**config.mk**
```make
export PLATFORM = ihp-sg13g2
export DESIGN_NAME = rbs_sub_pipe_flat
export DESIGN_NICKNAME = d
export VERILOG_FILES = /design/src/rtl/rbs_pkg.sv /design/src/rtl/rbs_sub_pipe_if.sv /design/src/rtl/rbs_slice.sv /design/src/rtl/rbs_sub_pipe.sv /design/src/flat_wrapper.sv
export SDC_FILE = /design/constraint.sdc
export NUM_CORES = 1
export LEC_CHECK = 0
export CAP_MARGIN = 25
export CORE_MARGIN = 35
export CORE_UTILIZATION = 55
export DETAILED_ROUTE_END_ITERATION = 12
export DONT_BUFFER_PORTS = 1
export HOLD_SLACK_MARGIN = 0.08
export PLACE_DENSITY = 0.85
export SYNTH_ARGS = -nofsm -noshare
export SYNTH_HDL_FRONTEND = slang
export SYNTH_HIERARCHICAL = 1
export SYNTH_SLANG_ARGS = --single-unit
```
**constraint.sdc**
```tcl
create_clock -name clk -period 2.5 [get_ports clk]
set_input_delay 0.5 -clock clk [delete_from_list [all_inputs] [get_ports clk]]
set_output_delay 0.5 -clock clk [all_outputs]
set_load 0.01 [all_outputs]
```
**src/rtl/rbs_pkg.sv**
```systemverilog
// rbs_pkg: shared widths and stage-register layout for the pipelined subtractor
//   RBS_WIDTH/RBS_SLICE are the default operand width and bits per stage.
//   stage_t holds what one pipeline stage hands to the next.
package rbs_pkg;
  localparam int RBS_WIDTH = 16;
  localparam int RBS_SLICE = 4;
  localparam int RBS_STAGES = RBS_WIDTH / RBS_SLICE;
  typedef struct packed {
    logic valid;
    logic borrow;
    logic a_msb;
    logic b_msb;
    logic [RBS_WIDTH-1:0] res;
    logic [RBS_WIDTH-1:0] a_rem;
    logic [RBS_WIDTH-1:0] b_rem;
  } stage_t;
endpackage

```
**src/rtl/rbs_sub_pipe_if.sv**
```systemverilog
// rbs_sub_pipe_if: valid/ready operand and result bus of the pipelined subtractor
//   operand side: in_valid, in_ready, a, b
//   result side:  out_valid, out_ready, res, borrow_out, ovf
//   slave = subtractor, master = producer/consumer
interface rbs_sub_pipe_if import rbs_pkg::*; #(parameter int WIDTH = RBS_WIDTH);
  logic in_valid, in_ready, out_valid, out_ready, borrow_out, ovf;
  logic [WIDTH-1:0] a, b, res;
  modport master (output in_valid, a, b, out_ready, input in_ready, out_valid, res, borrow_out, ovf);
  modport slave (input in_valid, a, b, out_ready, output in_ready, out_valid, res, borrow_out, ovf);
endinterface

```
**src/rtl/rbs_slice.sv**
```systemverilog
// rbs_slice: combinational SLICE-bit ripple-borrow subtractor d = a - b - bin
//   in: a, b (SLICE bits), bin   out: d (SLICE bits), bout
module rbs_slice import rbs_pkg::*; #(parameter int SLICE = RBS_SLICE) (
  input  logic [SLICE-1:0] a,
  input  logic [SLICE-1:0] b,
  input  logic             bin,
  output logic [SLICE-1:0] d,
  output logic             bout
);
  logic [SLICE:1] br;
  logic h_d, h_b;
  // bit 0: half-subtractor, then the incoming borrow folded in
  assign h_d = a[0] ^ b[0];
  assign h_b = ~a[0] & b[0];
  assign d[0] = h_d ^ bin;
  assign br[1] = h_b | (~h_d & bin);
  genvar i;
  for (i = 1; i < SLICE; i++) begin : g_fs
    assign d[i] = a[i] ^ b[i] ^ br[i];
    assign br[i+1] = (~a[i] & b[i]) | (~(a[i] ^ b[i]) & br[i]);
  end
  assign bout = br[SLICE];
endmodule

```
**src/rtl/rbs_sub_pipe.sv**
```systemverilog
// rbs_sub_pipe: pipelined ripple-borrow subtractor res = a - b, one SLICE per stage
//   clk, rst (async, active-high); bus: rbs_sub_pipe_if.slave
//   RBS_SUB_SAT_EN: when defined, res clamps to 0 on borrow (unsigned saturating)
module rbs_sub_pipe import rbs_pkg::*; #(
  parameter int WIDTH = RBS_WIDTH,
  parameter int SLICE = RBS_SLICE
) (
  input logic clk,
  input logic rst,
  rbs_sub_pipe_if.slave bus
);
  localparam int STAGES = WIDTH / SLICE;
  logic adv, unused_rem;
  stage_t last;
  genvar k;
  for (k = 0; k < STAGES; k++) begin : g_stage
    stage_t pr, q;
    logic [SLICE-1:0] d;
    logic bo;
    if (k == 0) begin : g_in
      always_comb begin
        pr = '0;
        pr.valid = bus.in_valid;
        pr.a_msb = bus.a[WIDTH-1];
        pr.b_msb = bus.b[WIDTH-1];
        pr.a_rem = bus.a;
        pr.b_rem = bus.b;
      end
    end else begin : g_link
      assign pr = g_stage[k-1].q;
    end
    rbs_slice #(.SLICE(SLICE)) u_slice (
      .a(pr.a_rem[SLICE-1:0]),
      .b(pr.b_rem[SLICE-1:0]),
      .bin(pr.borrow),
      .d(d),
      .bout(bo)
    );
    // operands shift down so every stage works on the low slice
    always_ff @(posedge clk or posedge rst)
      if (rst) q <= '0;
      else if (adv) begin
        q <= pr;
        q.res[k*SLICE +: SLICE] <= d;
        q.borrow <= bo;
        q.a_rem <= pr.a_rem >> SLICE;
        q.b_rem <= pr.b_rem >> SLICE;
      end
  end
  assign last = g_stage[STAGES-1].q;
  // the last slice has consumed every operand bit, so these are always zero
  assign unused_rem = ^{last.a_rem, last.b_rem};
  assign adv = !last.valid | bus.out_ready;
  assign bus.in_ready = adv;
  assign bus.out_valid = last.valid;
  assign bus.borrow_out = last.borrow;
  assign bus.ovf = (last.a_msb ^ last.b_msb) & (last.res[WIDTH-1] ^ last.a_msb);
`ifdef RBS_SUB_SAT_EN
  assign bus.res = last.borrow ? '0 : last.res;
`else
  assign bus.res = last.res;
`endif
endmodule
```
**src/flat_wrapper.sv**
```systemverilog
// flat-port wrapper written by rule: the top's interface ports become plain ports
module rbs_sub_pipe_flat import rbs_pkg::*;
#(
  parameter int WIDTH = RBS_WIDTH,
  parameter int SLICE = RBS_SLICE
)
  (clk, rst, bus_in_valid, bus_a, bus_b, bus_out_ready, bus_in_ready, bus_out_valid, bus_res, bus_borrow_out, bus_ovf);
  rbs_sub_pipe_if #(.WIDTH(WIDTH)) bus_i ();
  input logic clk;
  input logic rst;
  input wire logic [$bits(bus_i.in_valid)-1:0] bus_in_valid;
  input wire logic [$bits(bus_i.a)-1:0] bus_a;
  input wire logic [$bits(bus_i.b)-1:0] bus_b;
  input wire logic [$bits(bus_i.out_ready)-1:0] bus_out_ready;
  output wire logic [$bits(bus_i.in_ready)-1:0] bus_in_ready;
  output wire logic [$bits(bus_i.out_valid)-1:0] bus_out_valid;
  output wire logic [$bits(bus_i.res)-1:0] bus_res;
  output wire logic [$bits(bus_i.borrow_out)-1:0] bus_borrow_out;
  output wire logic [$bits(bus_i.ovf)-1:0] bus_ovf;
  assign bus_i.in_valid = bus_in_valid;
  assign bus_i.a = bus_a;
  assign bus_i.b = bus_b;
  assign bus_i.out_ready = bus_out_ready;
  assign bus_in_ready = bus_i.in_ready;
  assign bus_out_valid = bus_i.out_valid;
  assign bus_res = bus_i.res;
  assign bus_borrow_out = bus_i.borrow_out;
  assign bus_ovf = bus_i.ovf;
  rbs_sub_pipe #(.WIDTH(WIDTH), .SLICE(SLICE)) u_core (.clk(clk), .rst(rst), .bus(bus_i));
endmodule
```
## After elaboration in Yosys (flattened, before gate mapping)

Index checks and enable logic that the tools add are counted.

- Input port bits: 36
- Bits in registers: 104
- Logic and storage cells: 139
- Output and inout bits: 20

- Bitwise gates (word level): 112
- Reductions and logical operators: 1

Operators by type and width:

| cell | count |
|---|---|
| 1-bit bitwise XOR | 33 |
| 1-bit AND | 32 |
| 1-bit inverter | 31 |
| 1-bit OR | 16 |
| 1-bit zero test | 1 |

## Depth between registers and ports, before layout

Gate-level depths: netlist of the first run.

- Depth after elaboration: 10
- Depth in mapped cells: 6
- Mapped depth without buffers: 6

## Cells and area by module

Netlist of the first run, hierarchy kept.

By module, submodules not included:

| module | instances | cells an instance | seq. area each (µm²) | area each (µm²) |
|---|---|---|---|---|
| rbs_sub_pipe | 1 | 229 | 4,800.9 | 6,938.3 |
| rbs_slice | 4 | 25 | 0.0 | 259.5 |

## Worst setup path before layout of the first run

Ideal clock, no wire load.

- Path kind: input to output
- From: in bus_out_ready
- To: out bus_in_ready
- Path buffers: 3
- Data arrival time: 0.843 ns
- Path slack: 1.157 ns
- Stages on the path: 4
- Data required time: 2.000 ns
- Path through: nand2b_1 buf_4 buf_8 buf_16

- Word-level cells in the longest chain between the ends: 1

Ends and longest elaborated chain:

| item | line | source |
|---|---|---|
| from (decl) | flat_wrapper.sv:14 | `input wire logic [$bits(bus_i.out_ready)-1:0] bus_out_ready;` |
| 1-bit OR | rbs_sub_pipe.sv:53 | `assign adv = !last.valid \| bus.out_ready;` |
| to (decl) | flat_wrapper.sv:15 | `output wire logic [$bits(bus_i.in_ready)-1:0] bus_in_ready;` |

No other way between the ends.

## Worst setup path after layout of the first run

- From: reg u_core.g_stage[3].q (netlist bit u_core/bus.out_valid)
- To: out bus_in_ready

- Word-level cells in the longest chain between the ends: 2

Ends and longest elaborated chain:

| item | line | source |
|---|---|---|
| from (decl) | rbs_sub_pipe.sv:17 | `stage_t pr, q;` |
| from (signal assigned) | rbs_sub_pipe.sv:43 | `q <= pr;` |
| 1-bit zero test | rbs_sub_pipe.sv:53 |  |
| 1-bit OR | rbs_sub_pipe.sv:53 |  |

No other way between the ends.

==> results.json, run 1 <==
{
  "grt_pass1_wl_um": 16500,
  "grt_max_degree": 17,
  "core_um2": 14100,
  "synth_top_cell_by_area": "dfrbpq_1",
  "drv.max_cap_violation_count": 0,
  "routed_wl_um": 10800,
  "cp.arrival_ns": 0.97,
  "antenna_found_initial": 0,
  "row_count": 31,
  "dpl.hpwl_um": 8640,
  "die_h_um": 190,
  "ctsResizeCount": 0,
  "p_leak_nw": 416,
  "switching_share_pct": 20.8,
  "synth.most_common_cell": "dfrbpq_1",
  "cp-start-kind": "flop",
  "hold_ws_ns": 0.288,
  "r2r_cells": 5,
  "dr.pass1.iters": 4,
  "die_w_um": 190,
  "initial_utilization_pct": 56.7,
  "vias": 2227,
  "htreeDepth": 4,
  "drt_iter0_markers": 53,
  "violations": "fanout limit",
  "fin_worst_skew_ns": 0.00214,
  "insertion_delay_ns": 0.34,
  "finalSetupTns_ns": 0,
  "wl_per_cell_um": 29.5,
  "syn_avg_cell_area_um2": 24.2,
  "drv_fanout": 1,
  "netlist_area_um2": 7980,
  "nets": 390,
  "ctsHoldBuffers": 0,
  "drtAntennaViolNets": 0,
  "p_sw_mw": 1.13,
  "totalPowerFinal_mw": 5.45,
  "fin_crit_ns": 1.47,
  "syn_inst": 329,
  "rsz0062_at_grt": "false",
  "cts_root_buffer": "buf_4",
  "cts_setup_buffers": 0,
  "slew_viol_final": 0,
  "status": "finished, violations left",
  "synthFlopType": "dfrbpq_1",
  "grt_overflow_total": 0,
  "port_buffers": 0,
  "yosys.area.top_type_share_pct": 60.2,
  "tightest_slew_ns": 0.265,
  "netlist_top_cells_area": "dfrbpq_1, mux2_1, xnor2_1",
  "viasPerCell": 6.08,
  "internal-power_mw": 4.32,
  "combPwrFrac_pct": 22.0,
  "syn2layout_area_growth_pct": 5.16,
  "antennaDiodeCount": 0,
  "fmax_mhz": 681,
  "clkSinkCount": 98,
  "clk_pin_slew_worst_paths_ns": 0.04,
  "cts_max_path_buffers": 2,
  "drive_above_1_share_pct": 5.46,
  "cts_tree": "done",
  "synth.ff_latch_count": 98,
  "cts_made_buffers": 17,
  "clkPwrFrac_pct": 16.0,
  "finalCritPeriodShare_pct": 58.7,
  "seqPwrFrac_pct": 61.9,
  "synth_cell_type_count": 17,
  "synth-seq-area-share_pct": 60.2,
  "grt_use_total_pct": 4.14,
  "gp_congestion": 0.502,
  "maxSlewHeadroom_pct": 89.5,
  "critical_path_class": "flop to output pin",
  "yosysWarningCount": 8,
  "end_kind": "output pin",
  "crit_fanout": 6,
  "ir_drop_mv": 5.52,
  "final_hold_viol_count": 0,
  "cp.required_ns": 2.00,
  "worstHoldPathType": "flop to flop",
  "die_area_um2": 36300,
  "drc": 0,
  "synth_common_cells": "dfrbpq_1, mux2_1, xnor2_1",
  "grt_pass1_vias": 2416,
  "setup_viol": 0,
  "worstHoldPathCells": 1,
  "p_per_area_nw_per_um2": 650,
  "io_pins": 56,
  "nWellTaps": 0
}
-- area by class of cell --
class	instances	area, um2
multi-input combinational	194	2800
sequential	98	4800
clock inverter	14	76.2
inverter	9	49.0
tie	3	21.8
clock buffer	17	392
fill	667	5670
timing repair buffer	31	245
-- cell usage in the layout, fill, tap and decap left out, drive strengths merged --
cell type / n
xnor2: 24
o21ai: 21
mux2: 97
a21oi: 8
tielo: 3
nand3b: 1
nor2b: 12
nor2: 4
buf: 48
inv: 23
nand2b: 15
dfrbpq: 98
xor2: 8
nand2: 4
-- path summary, 6_finish.rpt --
check / to / from / slack (ns)
worst max-delay path: bus_in_ready / u_core/bus.out_valid$_DFFE_PP0P_ / 1.03
worst min-delay path: u_core/bus.out_valid$_DFFE_PP0P_ / u_core/g_stage[2].q[51]$_DFFE_PP0P_ / 0.29
min in group asynchronous: u_core/g_stage[3].q[49]$_DFFE_PP0P_ / rst / 0.42
max in group asynchronous: u_core/g_stage[2].q[42]$_DFFE_PP0P_ / rst / 1.38
worst max register to register: u_core/g_stage[0].q[9]$_DFFE_PP0P_ / u_core/bus.out_valid$_DFFE_PP0P_ / 1.29
worst min register to register: u_core/bus.out_valid$_DFFE_PP0P_ / u_core/g_stage[2].q[51]$_DFFE_PP0P_ / 0.29
-- stage by stage --
step                      setup slack (ns)  cell area [um2]  util, %  instances
after floorplan                      0.104             7990        -        331
after global placement                1.01             7920     56.3        335
after detailed placement              1.00             7920     56.3        335
after CTS                            0.986             8390     59.7        366
after global routing                 0.914             8390     59.7        366
final                                 1.03             8390     59.7        366
-- metal layers --
layer | routed length (um) | GRT usage [%] | part of all wire [%]
Metal2 | 5740 | 9.68 | 53
Metal4 | 73 | 0 | 0.67
Metal3 | 5010 | 7.13 | 46
Metal5 | 0 | 0 | 0
-- cells by family after synthesis --
| group | synth area share (%) |
|---|---|
| flops | 60.2 |
| mux | 22.1 |
| simple gates | 3.96 |
| buf+inv | 4.57 |
| xor+xnor | 5.82 |
| compound gates | 3.30 |
| other cells | 0.0910 |
-- worst max-delay path, cell delays in order, from the launching register on --
cell	delay, ns
dfrbpq_1	0.23
nand2b_1	0.21
buf_1	0.19
-- flip-flops by register name, indices dropped and copies added (netlist names) --
name and cells:
u_core/g_stage.q 80, u_core/bus.res 16, u_core/bus.borrow_out 1, u_core/bus.out_valid 1
-- power by group through the flow --
stage	clock (mW)	sequential (mW)	combinational, mW
6_report	0.874	3.38	1.20
5_1_grt	0.948	3.46	1.32
4_1_cts	0.897	3.41	1.21
3_5_place_dp	0	3.43	1.20
3_3_place_gp	0	3.41	1.17
2_1_floorplan	0	3.25	1.20
(Power assumes the default switching activity.)
==> inputs of run 2 (changes only) <==
- CORE_UTILIZATION: 55 -> 60
- PLACE_DENSITY: 0.85 -> 0.88
- clock period: 2.5 -> 1.45 ns (I/O delays scaled with it)
==> run 2 against run 1 <==
  * The flow still finishes with violations (fanout limit)
  * Highest routed layer is now Metal5
  * Clock-buffer cell count stayed put
  * Largest cell class unchanged
  * Sequential power is 72% higher
  * Cell area is 5.8% higher
  * Critical path type unchanged
  * Core utilization is 11 points higher
  * Die area is 5.3% lower
  * Sequential share of layout area is 3.1 points lower
  * Non-clock buffer count is 33 higher
  * Routed wire length is 2.8% higher
  * Combinational power is 80% higher
==> results.json, run 2 (synthesis results as in run 1) <==
{
  "status": "finished, violations left",
  "violations": "fanout limit",
  "totalPowerFinal_mw": 9.48,
  "viasPerCell": 5.83,
  "rsz0062_at_grt": "false",
  "clkSinkCount": 98,
  "r2r_slack_ns": 0.31,
  "r2r_cells": 5,
  "drv_fanout": 1,
  "grt_max_degree": 17,
  "initial_utilization_pct": 63.2,
  "syn2layout_area_growth_pct": 11.3,
  "wl_per_cell_um": 27.9,
  "die_h_um": 185,
  "worstHoldPathType": "input pin to async pin",
  "stdcell_count": 399,
  "end_kind": "output pin",
  "slew_viol_final": 0,
  "dpl.hpwl_um": 8720,
  "row_count": 29,
  "cp.required_ns": 1.16,
  "dr.pass1.iters": 4,
  "fmax_mhz": 782,
  "grt_pass1_wl_um": 17500,
  "drt_iter0_markers": 58,
  "p_per_area_nw_per_um2": 1070,
  "insertion_delay_ns": 0.34,
  "place_area_um2": 7990,
  "rr_startpoint": "u_core/bus.out_valid$_DFFE_PP0P_",
  "largest_reg_flops": 80,
  "cts_made_buffers": 17,
  "ctsResizeCount": 0,
  "nets": 423,
  "drc": 0,
  "io_pins": 56,
  "p_leak_nw": 312,
  "switching_share_pct": 20.9,
  "setup_viol": 0,
  "die_w_um": 185,
  "nWellTaps": 0,
  "finalCritPeriodShare_pct": 88.1,
  "gp_congestion": 0.514,
  "critical_path.startpoint": "u_core/bus.out_valid$_DFFE_PP0P_",
  "internal-power_mw": 7.50,
  "port_buffers": 0,
  "pre_cts_ws_ns": 0.314,
  "cp.arrival_ns": 0.99,
  "setup_ws_ns": 0.172,
  "rr_endpoint": "u_core/g_stage[2].q[0]$_DFFE_PP0P_",
  "core_um2": 12600,
  "cts_tree": "done",
  "drv.max_cap_violation_count": 0,
  "antenna_found_initial": 0,
  "fin_worst_skew_ns": 0.00298,
  "grt_use_total_pct": 4.59,
  "clkPwrFrac_pct": 16.0,
  "final_cell_area_um2": 8880,
  "vias": 2325,
  "final_common_cell": "dfrbpq_1",
  "finalSetupTns_ns": 0,
  "fillers": 490,
  "regArea_um2": 4800,
  "p_sw_mw": 1.98,
  "top_regs": "u_core/g_stage.q x80, u_core/bus.res x16",
  "largest_register": "u_core/g_stage.q",
  "drive_above_1_share_pct": 6.02,
  "hold_ws_ns": 0.148,
  "cts_root_buffer": "buf_4",
  "ir_drop_mv": 11.6,
  "grt_overflow_total": 0,
  "cts_max_path_buffers": 2,
  "final_hold_viol_count": 0,
  "drtAntennaViolNets": 0,
  "cp-start-kind": "flop",
  "htreeDepth": 4,
  "combPwrFrac_pct": 22.7,
  "fin_crit_ns": 1.28,
  "crit_fanout": 8,
  "final_core_util_pct": 70.3,
  "dp.cells": 342,
  "tightest_slew_ns": 0.274,
  "grt_pass1_vias": 2575,
  "seqPwrFrac_pct": 61.3,
  "die_area_um2": 34300,
  "worstSetupEndpoint": "bus_in_ready",
  "maxSlewHeadroom_pct": 89.1,
  "multi_input_area_um2": 2800,
  "final_cell_mix": "dfrbpq_1, mux2_1, buf_1, dlygate4sd3_1, xnor2_1",
  "antennaDiodeCount": 0,
  "routed_wl_um": 11100,
  "clk_pin_slew_worst_paths_ns": 0.04,
  "critical_path_class": "flop to output pin"
}
## run 2: worst min-delay path by stage
stage,end,from,slack (ns)
2_1_floorplan,u_core/bus.out_valid$_DFFE_PP0P_,u_core/g_stage[2].q[51]$_DFFE_PP0P_,0.26
5_1_grt,u_core/g_stage[2].q[33]$_DFFE_PP0P_,rst,0.14
4_1_cts,u_core/g_stage[0].q[48]$_DFFE_PP0P_,bus_b[15],0.09
3_3_place_gp,u_core/bus.out_valid$_DFFE_PP0P_,u_core/g_stage[2].q[51]$_DFFE_PP0P_,0.28
6_report,u_core/g_stage[2].q[33]$_DFFE_PP0P_,rst,0.15
3_5_place_dp,u_core/bus.out_valid$_DFFE_PP0P_,u_core/g_stage[2].q[51]$_DFFE_PP0P_,0.28
## run 2: area by class of cell
| cell class | count | share of cell area, % |
|---|---|---|
| Multi-Input combinational cell | 194 | 31.6 |
| Clock buffer | 17 | 4.42 |
| Sequential cell | 98 | 54.1 |
| Timing Repair Buffer | 64 | 8.24 |
| Tie cell | 3 | 0.245 |
| Inverter | 9 | 0.572 |
| Clock inverter | 14 | 0.859 |
## run 2: metal layers
metal / routed length (um) / global-route usage, % / share of wire (%)
Metal4: 49 / 0 / 0.44
Metal3: 5050 / 7.66 / 45
Metal5: 4 / 0 / 0.036
Metal2: 6020 / 11.0 / 54
## run 2: critical path, cell delays in order, from the launching register on
cell,delay [ns]
dfrbpq_1,0.23
nand2b_1,0.14
buf_8,0.12
buf_1,0.16
## run 2: power groups by stage
stage                     registers (mW)  logic [mW]  clock network, mW
after floorplan                     5.60        2.07                  0
final                               5.81        2.16               1.52
after CTS                           5.86        2.16               1.55
after detailed placement            5.90        2.11                  0
after global routing                5.95        2.36               1.65
after global placement              5.86        2.02                  0
## run 2: what timing repair did
item	4_1_cts	5_1_grt
hold buffers	24	1
setup buffers	1	0
endpoints found under the setup margin	1	0
endpoints found under the hold margin	24	1
